--- src/rtl/tlb_op_ctrl_pkg.sv ---
// Types shared by the TLB instruction controller and its random-index generator.
//   tlb_index_t    : TLB index, wide enough for the largest supported TLB (64 entries)
//   tlb_entry_t    : one TLB entry (VPN2/ASID/G plus even/odd page descriptors)
//   tlb_op_t       : TLB instruction op codes
//   tlb_op_state_t : controller FSM states
package tlb_op_ctrl_pkg;

  localparam int TLB_INDEX_W = 6;

  typedef logic [TLB_INDEX_W-1:0] tlb_index_t;

  typedef struct packed {
    logic [18:0] vpn2;
    logic [7:0]  asid;
    logic        g;
    logic [19:0] pfn0;
    logic [2:0]  c0;
    logic        d0;
    logic        v0;
    logic [19:0] pfn1;
    logic [2:0]  c1;
    logic        d1;
    logic        v1;
  } tlb_entry_t;

  typedef enum logic [1:0] {
    TLB_OP_TLBP  = 2'b00,
    TLB_OP_TLBR  = 2'b01,
    TLB_OP_TLBWI = 2'b10,
    TLB_OP_TLBWR = 2'b11
  } tlb_op_t;

  typedef enum logic [1:0] {
    TLB_ST_IDLE = 2'd0,
    TLB_ST_EXEC = 2'd1,
    TLB_ST_DONE = 2'd2
  } tlb_op_state_t;

  // Both write ops have the upper op-code bit set.
  function automatic logic tlb_op_is_write(tlb_op_t op);
    return op[1];
  endfunction

endpackage

--- src/rtl/tlb_op_ctrl_if.sv ---
// Pipeline-side handshake of the TLB instruction controller.
//   op_valid/op_code/flush : request from the pipeline
//   op_ready/stall         : controller can accept / pipeline hold request
//   done/done_op           : one-cycle completion pulse and its op code
// master = pipeline, slave = controller.
interface tlb_op_ctrl_if;
  import tlb_op_ctrl_pkg::*;

  logic       op_valid;
  logic [1:0] op_code;
  logic       flush;
  logic       op_ready;
  logic       stall;
  logic       done;
  logic [1:0] done_op;

  modport master (
    output op_valid, op_code, flush,
    input  op_ready, stall, done, done_op
  );

  modport slave (
    input  op_valid, op_code, flush,
    output op_ready, stall, done, done_op
  );

endinterface

--- src/rtl/tlb_op_ctrl_random_gen.sv ---
// CP0 Random generator for TLBWR.
// Ports: clk, resetn (async active-low), wired (CP0 Wired), random (IW-bit index).
// Default build: down-counter over [wired, TLB_ENTRIES-1], reloading the top
// value once it reaches (or falls below) wired, or when wired covers the
// whole TLB.
// With TLB_OP_RANDOM_LFSR_EN defined: 8-bit LFSR (x^8+x^6+x^5+x^4+1, seed A5),
// low IW bits used as the candidate, clamped to the top entry below wired.
module tlb_random_gen #(
  parameter int TLB_ENTRIES = 16
) (
  input  logic                           clk,
  input  logic                           resetn,
  input  logic [31:0]                    wired,
  output logic [$clog2(TLB_ENTRIES)-1:0] random
);
  localparam int IW = $clog2(TLB_ENTRIES);
  localparam logic [IW-1:0] TOP = IW'(TLB_ENTRIES - 1);

  logic [IW-1:0] random_q;

`ifdef TLB_OP_RANDOM_LFSR_EN
  logic [7:0]    lfsr_q;
  logic [IW-1:0] cand;

  assign cand = lfsr_q[IW-1:0];

  always_ff @(posedge clk or negedge resetn) begin
    if (!resetn) begin
      lfsr_q   <= 8'hA5;
      random_q <= TOP;
    end else begin
      lfsr_q   <= {lfsr_q[6:0], lfsr_q[7] ^ lfsr_q[5] ^ lfsr_q[4] ^ lfsr_q[3]};
      random_q <= (32'(cand) < wired) ? TOP : cand;
    end
  end
`else
  always_ff @(posedge clk or negedge resetn) begin
    if (!resetn) begin
      random_q <= TOP;
    end else if ((wired >= 32'(TLB_ENTRIES)) || (32'(random_q) <= wired)) begin
      // also covers Wired having been raised above the current value
      random_q <= TOP;
    end else begin
      random_q <= random_q - IW'(1);
    end
  end
`endif

  assign random = random_q;

endmodule

--- src/rtl/tlb_op_ctrl.sv ---
// TLB instruction controller (TLBP / TLBR / TLBWI / TLBWR).
// Ports:
//   clk, resetn         : clock, async active-low reset
//   op_if (slave)       : pipeline handshake (op_valid/op_code/flush in,
//                         op_ready/stall/done/done_op out)
//   cp0_index/wired/entry_hi/wentry : CP0 inputs
//   tlbrw_index/we/wdata, tlbrw_rdata, tlbp_entry_hi, tlbp_index : MMU TLB ports
//   rdata, probe_index  : results captured by TLBR / TLBP
//   random              : CP0 Random, zero-extended
// Optional macro TLB_OP_RANDOM_LFSR_EN selects the LFSR random source.
//
// state | meaning
// IDLE  | ready for a request
// EXEC  | TLB ports driven for one cycle; results captured at its end
// DONE  | completion pulse
module tlb_op_ctrl
  import tlb_op_ctrl_pkg::*;
#(
  parameter int TLB_ENTRIES = 16
) (
  input  logic          clk,
  input  logic          resetn,
  tlb_op_ctrl_if.slave  op_if,
  input  logic [31:0]   cp0_index,
  input  logic [31:0]   cp0_wired,
  input  logic [31:0]   cp0_entry_hi,
  input  tlb_entry_t    cp0_wentry,
  output tlb_index_t    tlbrw_index,
  output logic          tlbrw_we,
  output tlb_entry_t    tlbrw_wdata,
  input  tlb_entry_t    tlbrw_rdata,
  output logic [31:0]   tlbp_entry_hi,
  input  logic [31:0]   tlbp_index,
  output tlb_entry_t    rdata,
  output logic [31:0]   probe_index,
  output logic [31:0]   random
);
  localparam int IW = $clog2(TLB_ENTRIES);

  tlb_op_state_t state_q, state_d;
  tlb_op_t       op_q;
  tlb_op_t       op_in;
  logic [IW-1:0] idx_q;
  logic [31:0]   ehi_q;
  logic [IW-1:0] random_idx;
  logic          accept;
  logic          unused_index_bits;

  assign op_in             = tlb_op_t'(op_if.op_code);
  assign accept            = (state_q == TLB_ST_IDLE) & op_if.op_valid & ~op_if.flush;
  assign unused_index_bits = ^cp0_index[31:IW];

  tlb_random_gen #(.TLB_ENTRIES(TLB_ENTRIES)) u_random_gen (
    .clk    (clk),
    .resetn (resetn),
    .wired  (cp0_wired),
    .random (random_idx)
  );

  assign random      = 32'(random_idx);
  assign tlbrw_wdata = cp0_wentry;

  always_ff @(posedge clk or negedge resetn) begin
    if (!resetn) state_q <= TLB_ST_IDLE;
    else         state_q <= state_d;
  end

  always_comb begin
    state_d = state_q;
    case (state_q)
      TLB_ST_IDLE: if (accept) state_d = TLB_ST_EXEC;
      TLB_ST_EXEC: state_d = op_if.flush ? TLB_ST_IDLE : TLB_ST_DONE;
      TLB_ST_DONE: state_d = TLB_ST_IDLE;
      default:     state_d = TLB_ST_IDLE;
    endcase
  end

  always_comb begin
    op_if.op_ready = 1'b0;
    op_if.stall    = 1'b0;
    op_if.done     = 1'b0;
    op_if.done_op  = 2'b00;
    tlbrw_we       = 1'b0;
    tlbrw_index    = '0;
    tlbp_entry_hi  = '0;
    case (state_q)
      TLB_ST_IDLE: begin
        op_if.op_ready = 1'b1;
        op_if.stall    = op_if.op_valid & ~op_if.flush;
      end
      TLB_ST_EXEC: begin
        op_if.stall = 1'b1;
        // a write still goes out if flush arrives this cycle
        tlbrw_we    = tlb_op_is_write(op_q);
        if (op_q == TLB_OP_TLBP) tlbp_entry_hi = ehi_q;
        else                     tlbrw_index   = tlb_index_t'(idx_q);
      end
      TLB_ST_DONE: begin
        op_if.done    = ~op_if.flush;
        op_if.done_op = op_if.flush ? 2'b00 : op_q;
      end
      default: ;
    endcase
  end

  always_ff @(posedge clk or negedge resetn) begin
    if (!resetn) begin
      op_q        <= TLB_OP_TLBP;
      idx_q       <= '0;
      ehi_q       <= '0;
      rdata       <= '0;
      probe_index <= '0;
    end else begin
      if (accept) begin
        op_q  <= op_in;
        // TLBWR uses the Random value seen in the accept cycle
        idx_q <= (op_in == TLB_OP_TLBWR) ? random_idx : cp0_index[IW-1:0];
        ehi_q <= cp0_entry_hi;
      end
      if ((state_q == TLB_ST_EXEC) && !op_if.flush) begin
        if (op_q == TLB_OP_TLBR) rdata       <= tlbrw_rdata;
        if (op_q == TLB_OP_TLBP) probe_index <= tlbp_index;
      end
    end
  end

endmodule

--- src/flat_wrapper.sv ---
// flat-port wrapper written by rule: the top's interface ports become plain ports
module tlb_op_ctrl_flat import tlb_op_ctrl_pkg::*;
#(
  parameter int TLB_ENTRIES = 16
)
  (clk, resetn, cp0_index, cp0_wired, cp0_entry_hi, cp0_wentry, tlbrw_index, tlbrw_we, tlbrw_wdata, tlbrw_rdata, tlbp_entry_hi, tlbp_index, rdata, probe_index, random, op_if_op_valid, op_if_op_code, op_if_flush, op_if_op_ready, op_if_stall, op_if_done, op_if_done_op);
  tlb_op_ctrl_if op_if_i ();
  input  logic clk;
  input  logic resetn;
  input  logic [31:0] cp0_index;
  input  logic [31:0] cp0_wired;
  input  logic [31:0] cp0_entry_hi;
  input  tlb_entry_t cp0_wentry;
  output tlb_index_t tlbrw_index;
  output logic tlbrw_we;
  output tlb_entry_t tlbrw_wdata;
  input  tlb_entry_t tlbrw_rdata;
  output logic [31:0] tlbp_entry_hi;
  input  logic [31:0] tlbp_index;
  output tlb_entry_t rdata;
  output logic [31:0] probe_index;
  output logic [31:0] random;
  input wire logic [$bits(op_if_i.op_valid)-1:0] op_if_op_valid;
  input wire logic [$bits(op_if_i.op_code)-1:0] op_if_op_code;
  input wire logic [$bits(op_if_i.flush)-1:0] op_if_flush;
  output wire logic [$bits(op_if_i.op_ready)-1:0] op_if_op_ready;
  output wire logic [$bits(op_if_i.stall)-1:0] op_if_stall;
  output wire logic [$bits(op_if_i.done)-1:0] op_if_done;
  output wire logic [$bits(op_if_i.done_op)-1:0] op_if_done_op;
  assign op_if_i.op_valid = op_if_op_valid;
  assign op_if_i.op_code = op_if_op_code;
  assign op_if_i.flush = op_if_flush;
  assign op_if_op_ready = op_if_i.op_ready;
  assign op_if_stall = op_if_i.stall;
  assign op_if_done = op_if_i.done;
  assign op_if_done_op = op_if_i.done_op;
  tlb_op_ctrl #(.TLB_ENTRIES(TLB_ENTRIES)) u_core (.clk(clk), .resetn(resetn), .op_if(op_if_i), .cp0_index(cp0_index), .cp0_wired(cp0_wired), .cp0_entry_hi(cp0_entry_hi), .cp0_wentry(cp0_wentry), .tlbrw_index(tlbrw_index), .tlbrw_we(tlbrw_we), .tlbrw_wdata(tlbrw_wdata), .tlbrw_rdata(tlbrw_rdata), .tlbp_entry_hi(tlbp_entry_hi), .tlbp_index(tlbp_index), .rdata(rdata), .probe_index(probe_index), .random(random));
endmodule
--- config.mk ---
export PLATFORM = ihp-sg13g2
export DESIGN_NAME = tlb_op_ctrl_flat
export DESIGN_NICKNAME = d
export VERILOG_FILES = /design/src/rtl/tlb_op_ctrl_pkg.sv /design/src/rtl/tlb_op_ctrl_if.sv /design/src/rtl/tlb_op_ctrl_random_gen.sv /design/src/rtl/tlb_op_ctrl.sv /design/src/flat_wrapper.sv
export SDC_FILE = /design/constraint.sdc
export NUM_CORES = 1
export LEC_CHECK = 0
export ABC_CLOCK_PERIOD_IN_PS = 2530
export BUFFER_PORTS_ARGS = -buffer_cell sg13g2_buf_2
export CAP_MARGIN = 15
export CORE_ASPECT_RATIO = 2
export CORE_MARGIN = 22
export CORE_UTILIZATION = 47
export CTS_BUF_LIST = sg13g2_buf_4 sg13g2_buf_8
export DETAILED_ROUTE_END_ITERATION = 10
export PLACE_DENSITY = 0.9
export RECOVER_POWER = 100
export SETUP_SLACK_MARGIN = 0.4
export SLEW_MARGIN = 20
export SYNTH_ARGS = -nofsm -noshare
export SYNTH_HDL_FRONTEND = slang
export SYNTH_SLANG_ARGS = --single-unit
--- constraint.sdc ---
create_clock -name clk -period 2.53 [get_ports clk]
set_clock_uncertainty 0.1 [all_clocks]
set_input_delay 0.253 -clock clk [delete_from_list [all_inputs] [get_ports clk]]
set_output_delay 0.253 -clock clk [all_outputs]
set_load 0.1 [all_outputs]
==> impl_results.md, run 1 <==
* Type of the worst setup path: reg2out
* Crit-path max FO at 8
* IO Port Bufs at 339
* Largest family of logic cells by synthesized area: multiplexers
* Syn Area/Cell at 23.4 um2
* Leak at 754 nW
* Worst rel slew slack at 81.2%
* Unrepaired setup endpoints after global routing: false
* Smallest hold slack at 0.0396 ns
* Failing checks: max-fanout violations
* Top cell type's share of synthesized area at 61.3%
* Final #Nets at between 1,000 and 1,500
* Xor and xnor area share after synthesis at 0.354%
* Area growth, synth to finish at 27.6%
* Reg2reg start: u_core.state_q[1]
* Worst-path clk slew at roughly 0.030 ns
* Congestion Overflow GR at 0
* Net Switching at 4.26 mW
* Max IR drop VDD at 0.00605 V
* N_diodes at 0
* Tapcell Cnt at 0
* Vias in the first global route at 5,441
* Hold path startpoint: tlbrw_rdata[9]
* Max-fanout violation count at 1
* Cell internal pwr at about 6.6 mW
* Top cells by area, synth: dfrbpq_1, mux2_1, buf_1, and2_1, buf_8
* Distinct cells, synth at 26
* R2R setup slack at approximately 0.83 ns
* Worst Hold End: u_core.rdata[9]
* Drt initial violations at 269
* Share of cells above drive strength 1 at roughly 27%
* Pins Over Slew Limit at 0
* Synthesized area at between 10,000 and 15,000 um2
* Slew @ Worst Pin at 0.471 ns
* Post-synthesis mux area share at 21.9%
* All-Layer GR Usage at around a tenth
* Clock power frac at 20.1%
* Critical path endpoint category: output pin
* Hold path depth at 2
* Total routed wirelength at 33,000 um
* Inst Count DP at 818
* Flop and latch count out of synthesis at between 150 and 200
* Final setup fails at 0
* Clock tree sinks at between 150 and 200
* First-pass GRT wire length at about 46,000 um
* Die H at 273 um
* Worst EP required at between 2 and 2.5 ns
* Die Wd at 158 um
* Max-cap viol count at 0
* Inserted Clock Buffers at 49
* R2r worst-path depth at 6
* FF/Latch Area at roughly 7500 um2
* Placeable Area at 25,900 um2
* DP Wirelength at about 27,000 um
* Via/cell ratio at between 5 and 6
* Fin crit share at 83.8%
* Fin. Hold Viols at 0
* GPL Wtd Cong at 0.641
* Compound-Gate Fraction of Synth Area at 0.604%
* CTS tree: done
* Multi-input logic area at 3500 um2
* Largest net degree at the start of global routing at 17
* Pwr/cell area at 692 nW/um2
* Sw Share at 39.2%
* Commonest cells after routing, fill and taps aside: buf_1, buf_2, dfrbpq_1, mux2_1, buf_8
* Row count at 60
* Crit path time final at 2.12 ns
* Hold Crit Class: in2reg
* Fmax at ~0.47 GHz
* Yosys synthesis warning count at 1
* Initial antenna violation count at 0
* Later-pin clock latency in the skew report at 0.30 ns
* Comb power frac at between 30% and 40%
* Via count at 4,907
* Clock root buffer: buf_8
* Part of the power in registers at between 40 and 50%
* Finished Core Util at 60.7%
* # DRC at 0
* FF-to-FF End: u_core.rdata[16]
* IO Count at approximately 550
* Die area at 43,200 um2
* Clock buffer depth at 3
* Startpoint types: flop
* H-tree levels at 5
* Sequential-to-total area share from yosys stat at 61.3%
* Critical path arrival at 1.77 ns
* Starting Density at a little under half
* Simple-gate share of the synthesized area at 5.64%
* Top cell type by total area after synthesis: dfrbpq_1
* Outcome: complete, but fails checks
* Syn Inst Count at 525
* Fillers at roughly 1,300
* Most common cell after layout, fill and taps aside: buf_1
* Routed len/inst at about 38 um
* DR pass1 iterations at 4
* Antenna Violating Nets Remaining at 0
* Setup Total Neg Slack at 0 ns
* Non-Filler Instances at 877
[cell usage after synthesis (all sizes together)]
cell    instances
nand4           2
or2             3
o21ai           6
a21oi           1
nand2           8
nor3            5
nor2            6
mux2          148
dfrbpq        154
a22oi           1
nor4            7
inv             6
nand3b          1
nand2b          1
xnor2           3
and2           40
and3            1
tielo           1
buf           130
nand3           1
[metrics by stage]
step           power [mW]  setup slack, ns  cell area [um2]
4_1_cts              11.1            0.494            16000
3_5_place_dp         8.90            0.813            14800
3_3_place_gp         8.85            0.874            14800
2_1_floorplan        8.20             1.02            12500
6_report             10.9            0.410            15700
5_1_grt              11.2            0.238            15700
[cells by family after synthesis]
group,after synthesis
simple gates,75
compound gates,8
other cells,1
flops,154
buf+inv,136
mux,148
xor+xnor,3
[power by group through the flow]
stage	Combinational [mW]	Sequential, mW	Clock [mW]
after floorplan	0.947	7.25	0
after global placement	4.10	4.75	0
after detailed placement	4.13	4.77	0
after CTS	4.14	4.76	2.20
after global routing	4.06	4.81	2.32
final	3.95	4.75	2.18
[timing repair]
action                     4_1_cts  5_1_grt
setup endpoints to repair        0        8
resized for setup                0        0
hold buffers                     1        0
setup buffers                    0        3
hold endpoints to repair         1        0
[critical path: stages (launching register included)]
cell and delay [ns]:
dfrbpq_1 0.19, nand2b_1 0.17, nor3_2 0.19, buf_2 0.16, buf_1 0.13, buf_1 0.16, and2_1 0.12, buf_1 0.35
[area by class of cell]
cell class | instances | share of cell area [%]
sequential | 154 | 48.0
multi-input combinational | 234 | 22.3
timing repair buffer | 398 | 20.5
clock buffer | 49 | 7.35
tie | 30 | 1.39
clock inverter | 6 | 0.208
inverter | 6 | 0.208
[state kept, by name, summed over array words and instances (netlist names)]
| signal | cells |
|---|---|
| u_core.rdata | 78 |
| u_core.ehi_q | 32 |
| u_core.probe_index | 32 |
| u_core.idx_q | 4 |
| u_core.u_random_gen.random | 4 |
| u_core.op_q | 2 |
| u_core.state_q | 2 |
[layer usage]
| layer | share of wire, % | global-route usage [%] | vias up | routed length, um |
|---|---|---|---|---|
| Metal1 | - | - | 2464 | - |
| Metal2 | 45 | 22.1 | 2281 | 14900 |
| Metal3 | 50 | 17.3 | 158 | 16400 |
| Metal4 | 5.0 | 2.14 | 4 | 1650 |
| Metal5 | 0.0061 | 0 | - | 2 |
[worst max-delay path by stage]
stage	end	start	depth (start not counted)	slack, ns
after floorplan	op_if_done_op[0]	op_if_flush	3	1.02
after global placement	tlbp_entry_hi[1]	u_core.state_q[1]	7	0.87
after detailed placement	tlbp_entry_hi[31]	u_core.state_q[1]	7	0.81
after CTS	tlbp_entry_hi[31]	u_core.state_q[1]	7	0.49
after global routing	tlbp_entry_hi[31]	u_core.state_q[1]	7	0.24
final	tlbp_entry_hi[31]	u_core.state_q[1]	7	0.41
Note: power is estimated with default switching activity, not from simulation.
==> run 2, diff against run 1 <==
--- a/config.mk
+++ b/config.mk
@@ -5,15 +5,15 @@
 export SDC_FILE = /design/constraint.sdc
 export NUM_CORES = 1
 export LEC_CHECK = 0
-export ABC_CLOCK_PERIOD_IN_PS = 2530
+export ABC_CLOCK_PERIOD_IN_PS = 1800
 export BUFFER_PORTS_ARGS = -buffer_cell sg13g2_buf_2
 export CAP_MARGIN = 15
 export CORE_ASPECT_RATIO = 2
 export CORE_MARGIN = 22
-export CORE_UTILIZATION = 47
+export CORE_UTILIZATION = 39
 export CTS_BUF_LIST = sg13g2_buf_4 sg13g2_buf_8
 export DETAILED_ROUTE_END_ITERATION = 10
-export PLACE_DENSITY = 0.9
+export PLACE_DENSITY = 0.79
 export RECOVER_POWER = 100
 export SETUP_SLACK_MARGIN = 0.4
 export SLEW_MARGIN = 20
==> constraint.sdc (replaced) <==
create_clock -name clk -period 1.8 [get_ports clk]
set_clock_uncertainty 0.1 [all_clocks]
set_input_delay 0.18 -clock clk [delete_from_list [all_inputs] [get_ports clk]]
set_output_delay 0.18 -clock clk [all_outputs]
set_load 0.1 [all_outputs]
==> run 2 against run 1 <==
Compared with the run above: critical endpoint is now u_core.rdata[47]; first-iteration DRC count is 42% higher; clock-buffer cell count stayed put; non-clock buffer count rose by 162; cell area rose by 20%; sequential share of layout area is 8.1 points lower; final cell count is 18% higher; largest power group unchanged; routed wire length rose by 26%; via count grew 19%; critical path depth is 2 higher; the run still ends with max-fanout violations unresolved; worst setup slack worse by 0.21 ns.
==> impl_results.md, run 2 (synthesized netlist as in run 1, its figures left out) <==
* R2r worst-path depth at 9
* Die Wd at 170 um
* WP buf/inv at 5
* Hold path startpoint: tlbrw_rdata[33]
* Commonest cells after routing, fill and taps aside: buf_2, buf_1, dfrbpq_1, dlygate4sd3_1, mux2_1
* IO Count at approximately 550
* Part of the power in registers at 42.8%
* First-pass GRT wire length at between 50,000 and 60,000 um
* Fin. Hold Viols at 0
* Largest net degree at the start of global routing at 17
* Failing checks: max-fanout violations
* Clock tree sinks at 154
* Slew @ Worst Pin at 0.487 ns
* Worst rel slew slack at between 80 and 90%
* CP max stage cell: and3_1
* Die area at around 50,000 um2
* Most common cell after layout, fill and taps aside: buf_2
* Max-fanout violation count at 1
* R2R setup slack at between 0.15 and 0.2 ns
* Type of the worst setup path: reg2reg
* Share of cells above drive strength 1 at 28.5%
* Congestion Overflow GR at 0
* Later-pin clock latency in the skew report at ~0.3 ns
* Critical path arrival at around 1.7 ns
* Area growth, synth to finish at 53.7%
* Worst Hold End: u_core.rdata[33]
* Max IR drop VDD at 0.0145 V
* IO Port Bufs at 339
* Largest Register: u_core.rdata
* Placeable Area at 31,300 um2
* Critical path endpoint category: flop
* Fmax at between 0.6 and 0.7 GHz
* Worst-path clk slew at 0.03 ns
* FF-to-FF End: u_core.rdata[47]
* Pins Over Slew Limit at 0
* CP most frequent cell: buf_1
* Clock power frac at 19.7%
* Row count at 66
* Tapcell Cnt at 0
* Net Switching at slightly above 6 mW
* Initial antenna violation count at 0
* CP Cell Sequence: nand2b_1 > buf_1 > buf_1 > nor2_1 > and3_1 > buf_8 > buf_16 > buf_1 > mux2_1
* DR pass1 iterations at 4
* All-Layer GR Usage at 10.8%
* Worst EP required at 1.88 ns
* Die H at 295 um
* Max-cap viol count at 0
* Dpl ws at 0.269 ns
* Vias in the first global route at roughly 6,300
* Crit-path max FO at 8
* Delay-heaviest family, CP: buffers and inverters
* Worst Setup Slack, final at 0.197 ns
* Inserted Clock Buffers at slightly below 50
* DP Wirelength at 28,700 um
* Pwr/cell area at 828 nW/um2
* Fin crit share at 89.0%
* Fillers at between 1,000 and 1,500
* Reg2reg start: u_core.state_q[0]
* Metal3 WL post-DR at 17,500 um
* Metal2 WL at 21,000 um
* Crit path time final at 1.60 ns
* Multi-input logic area at 3510 um2
* Unrepaired setup endpoints after global routing: true
* Final #Nets at 1,325
* Slowest cell delay on critical path at about 0.23 ns
* Antenna Violating Nets Remaining at 0
* Hold path depth at 2
* Sw Share at 39.2%
* Startpoint types: flop
* GPL Wtd Cong at 0.625
* Drt initial violations at roughly 380
* H-tree levels at 5
* Total routed wirelength at 41,500 um
* CTS tree: done
* Via/cell ratio at 5.60
* # DRC at 0
* Outcome: complete, but fails checks
* Leak at 975 nW
* Via count at 5,820
* Metal4 routed WL at 3020 um
* Regs by FF count: u_core.rdata x78, u_core.ehi_q x32, u_core.probe_index x32
* Setup Total Neg Slack at 0 ns
* Starting Density at 39.4%
* Final setup fails at 0
* Hold Crit Class: in2reg
* FF/Latch Area at 7550 um2
* Comb power frac at 37.5%
* Largest register FFs at 78
* Routed len/inst at 39.9 um
* Clock root buffer: buf_8
* N_diodes at 0
* Cell internal pwr at 9.53 mW
* Clock buffer depth at 3
run 2: area by class of cell:
cell class,count,area share (%)
tie,30,1.15
inverter,6,0.173
multi-input combinational,234,18.6
sequential,154,39.9
clock buffer,49,6.11
clock inverter,6,0.173
timing repair buffer,560,33.9
run 2: layer usage:
metal | vias up | part of all wire [%] | track usage, %
Metal1 | 2794 | - | -
Metal2 | 2753 | 51 | 26.6
Metal3 | 269 | 42 | 15.8
Metal4 | 4 | 7.3 | 2.23
Metal5 | - | 0.0072 | 0
run 2: stage by stage:
stage,hold WS [ns],util (%),std cells,power [mW],area [um2]
after floorplan,0.141,-,554,11.5,12500
after global placement,0.207,47.6,825,12.4,14900
after detailed placement,0.209,47.6,825,12.5,14900
after CTS,0.00453,61.2,1034,15.8,19100
after global routing,0.00670,60.5,1039,16.1,18900
final,0.0133,60.5,1039,15.7,18900
run 2: how the worst max path moves through the flow:
stage / startpoint / to / cells past startpoint / slack (ns)
6_report: u_core.state_q[0] / u_core.rdata[47] / 9 / 0.20
3_3_place_gp: u_core.state_q[1] / u_core.rdata[27] / 6 / 0.32
4_1_cts: u_core.state_q[1] / tlbp_entry_hi[28] / 6 / 0.26
2_1_floorplan: u_core.state_q[0] / op_if_done_op[0] / 3 / 0.43
3_5_place_dp: u_core.state_q[1] / u_core.rdata[39] / 6 / 0.27
5_1_grt: u_core.state_q[0] / tlbrw_index[0] / 7 / 0.11
run 2: repair_timing:
item / CTS / global route
gates cloned: 0 / 0
hold buffers: 144 / 0
endpoints found under the setup margin: 110 / 124
pin swaps: 11 / 3
gates resized for setup: 101 / 34
hold endpoints to repair: 144 / 0
setup buffers: 10 / 5
run 2: power groups by stage:
stage	clock (mW)	combinational, mW	sequential (mW)
floorplan	0	1.33	10.2
global placement	0	5.77	6.66
detailed placement	0	5.80	6.69
CTS	3.08	6.08	6.67
global route	3.27	6.04	6.78
finish	3.09	5.87	6.70
==> run 3, diff against run 2 <==
--- a/config.mk
+++ b/config.mk
@@ -9,13 +9,14 @@
 export BUFFER_PORTS_ARGS = -buffer_cell sg13g2_buf_2
 export CAP_MARGIN = 15
 export CORE_ASPECT_RATIO = 2
-export CORE_MARGIN = 22
+export CORE_MARGIN = 18
 export CORE_UTILIZATION = 39
 export CTS_BUF_LIST = sg13g2_buf_4 sg13g2_buf_8
 export DETAILED_ROUTE_END_ITERATION = 10
 export PLACE_DENSITY = 0.79
 export RECOVER_POWER = 100
 export SETUP_SLACK_MARGIN = 0.4
+export SKIP_LAST_GASP = 1
 export SLEW_MARGIN = 20
 export SYNTH_ARGS = -nofsm -noshare
 export SYNTH_HDL_FRONTEND = slang
==> run 3 against run 2 <==
Compared with the run above: the run still ends with max-fanout violations unresolved; utilization shrank 0.36 points; global-route usage up 0.070 points; worst setup slack better by 0.027 ns; highest routed layer unchanged.
==> impl_results.md, run 3 (synthesized netlist as in run 1, its figures left out) <==
* Clock power frac at 19.8%
* Failing checks: max-fanout violations
* Congestion Overflow GR at 0
* Pwr/cell area at 834 nW/um2
* DR pass1 iterations at 6
* Worst EP required at 1.52 ns
* Fmax at 0.635 GHz
* Worst rel slew slack at roughly four fifths
* Tapcell Cnt at 0
* Metal2 track demand over resource at about a quarter
* Largest net degree at the start of global routing at 17
* Setup Total Neg Slack at 0 ns
* Leak at between 900 and 1000 nW
* R2R setup slack at 0.24 ns
* Finished Cell Area at 18,800 um2
* Clock root buffer: buf_8
* R2r worst-path depth at 8
* CP max stage cell: buf_2
* Starting Density at between 30% and 40%
* Antenna Violating Nets Remaining at 0
* Slowest cell delay on critical path at 0.21 ns
* Sw Share at 39.2%
* Die area at 46,400 um2
* Max-fanout violation count at 1
* N_diodes at 0
* First-pass GRT wire length at roughly 54,000 um
* DP Wirelength at 26,400 um
* Metal4 routed WL at 2530 um
* Critical path depth at 6
* Grt Metal4 use at 2.56%
* Routed len/inst at 37.7 um
* Metal3 WL post-DR at 16,900 um
* FF-to-FF End: u_core.rdata[26]
* Net Switching at 6.15 mW
* All-Layer GR Usage at 10.9%
* Row count at 66
* Fin. Hold Viols at 0
* Drt initial violations at between 300 and 400
* Initial antenna violation count at 0
* Gr busiest metal: Metal2
* Delay-heaviest family, CP: buffers and inverters
* Max IR drop VDD at 0.0150 V
* Most common cell after layout, fill and taps aside: buf_2
* Cell internal pwr at 9.52 mW
* CP startpoint: u_core.state_q[0]
* CTS tree: done
* Finished Core Util at 60.2%
* IO Count at approximately 550
* Critical path arrival at 1.30 ns
* H-tree levels at 5
* Via count at 5,771
* Inserted Clock Buffers at 49
* Max-cap viol count at 0
* Worst-path clk slew at 0.03 ns
* Outcome: complete, but fails checks
* Placeable Area at ~31,000 um2
* Total routed wirelength at 38,900 um
* Regs by FF count: u_core.rdata x78, u_core.ehi_q x32, u_core.probe_index x32
* Slew @ Worst Pin at 0.465 ns
* WP buf/inv at 3
* Clock buffer depth at 3
* Clock tree sinks at about 150
* Crit-path max FO at 8
* Crit path time final at 1.58 ns
* Die Wd at 162 um
* Unrepaired setup endpoints after global routing: true
* Later-pin clock latency in the skew report at approximately 0.30 ns
* Type of the worst setup path: reg2out
* Die H at 287 um
* CP Cell Sequence: nand2b_1 > nor3_1 > buf_8 > buf_16 > and2_2 > buf_2
* GRT Metal3 Usage at 16.0%
* Metal2 WL at 19,400 um
* # DRC at 0
* Startpoint types: flop
* Share of cells above drive strength 1 at 28.1%
* Part of the power in registers at between 40% and 50%
* Final #Nets at 1,318
* Fin crit share at 87.5%
* Largest Register: u_core.rdata
* GPL Wtd Cong at 0.603
* Hold Crit Class: in2reg
* Area growth, synth to finish at 52.7%
* Reg2reg start: u_core.state_q[0]
* Final setup fails at 0
* Via/cell ratio at 5.59
* DP Area at 14,900 um2
* Pins Over Slew Limit at 0
* CP Capture Point: tlbp_entry_hi[4]
* Vias in the first global route at 6,204
* IO Port Bufs at 339
* Comb power frac at 37.4%
* Largest register FFs at 78
* Commonest cells after routing, fill and taps aside: buf_2, buf_1, dfrbpq_1, dlygate4sd3_1, mux2_1
* Critical path endpoint category: output pin
==> run 3: layout make-up <==
cell class	instances	area [um2]
clock buffers	49	1160
clock inverters	6	32.7
fillers	1462	12500
inverters	6	32.7
multi-input cells	234	3500
flip-flops and latches	154	7550
tie cells	30	218
repair buffers	553	6320
==> run 3: through the flow <==
step                power, mW  hold WS, ns  instances  setup slack (ns)
finish                   15.7       0.0561       1032             0.224
global route             16.1       0.0353       1032             0.137
CTS                      15.8       0.0154       1029             0.273
detailed placement       12.5        0.208        823             0.322
global placement         12.4        0.208        823             0.353
floorplan                11.5        0.141        554             0.428
==> run 3: power groups by stage <==
stage          logic, mW  registers [mW]  clock network [mW]
6_report            5.87            6.71                3.10
5_1_grt             6.03            6.80                3.28
4_1_cts             6.06            6.67                3.09
3_5_place_dp        5.78            6.69                   0
3_3_place_gp        5.76            6.66                   0
2_1_floorplan       1.33            10.2                   0
==> run 3: layer usage <==
metal	vias to the layer above	share of wire, %
Metal5	-	0.033
Metal4	6	6.5
Metal3	247	43
Metal2	2735	50
Metal1	2783	-
==> run 3: worst min-delay path by stage <==
stage	end	start	cells past startpoint
after detailed placement	u_core.probe_index[16]	u_core.probe_index[16]	1
after global routing	u_core.idx_q[3]	cp0_index[3]	4
final	u_core.idx_q[3]	cp0_index[3]	4
after CTS	u_core.ehi_q[18]	resetn	1
after global placement	u_core.idx_q[2]	u_core.idx_q[2]	1
after floorplan	u_core.state_q[1]	op_if_flush	1
==> run 3: worst reg2reg max path: stages, from the launching register on <==
cell and delay, ns:
dfrbpq_1 0.20, nand2b_1 0.11, buf_1 0.10, nor2_1 0.09
and3_1 0.21, buf_8 0.12, buf_1 0.18, buf_8 0.14
mux2_1 0.18
==> run 3: repair_timing <==
item,4_1_cts,5_1_grt
setup endpoints to repair,74,130
setup buffers,6,3
pin swaps,3,5
endpoints found under the hold margin,145,0
hold buffers,145,0
gates resized for setup,75,35
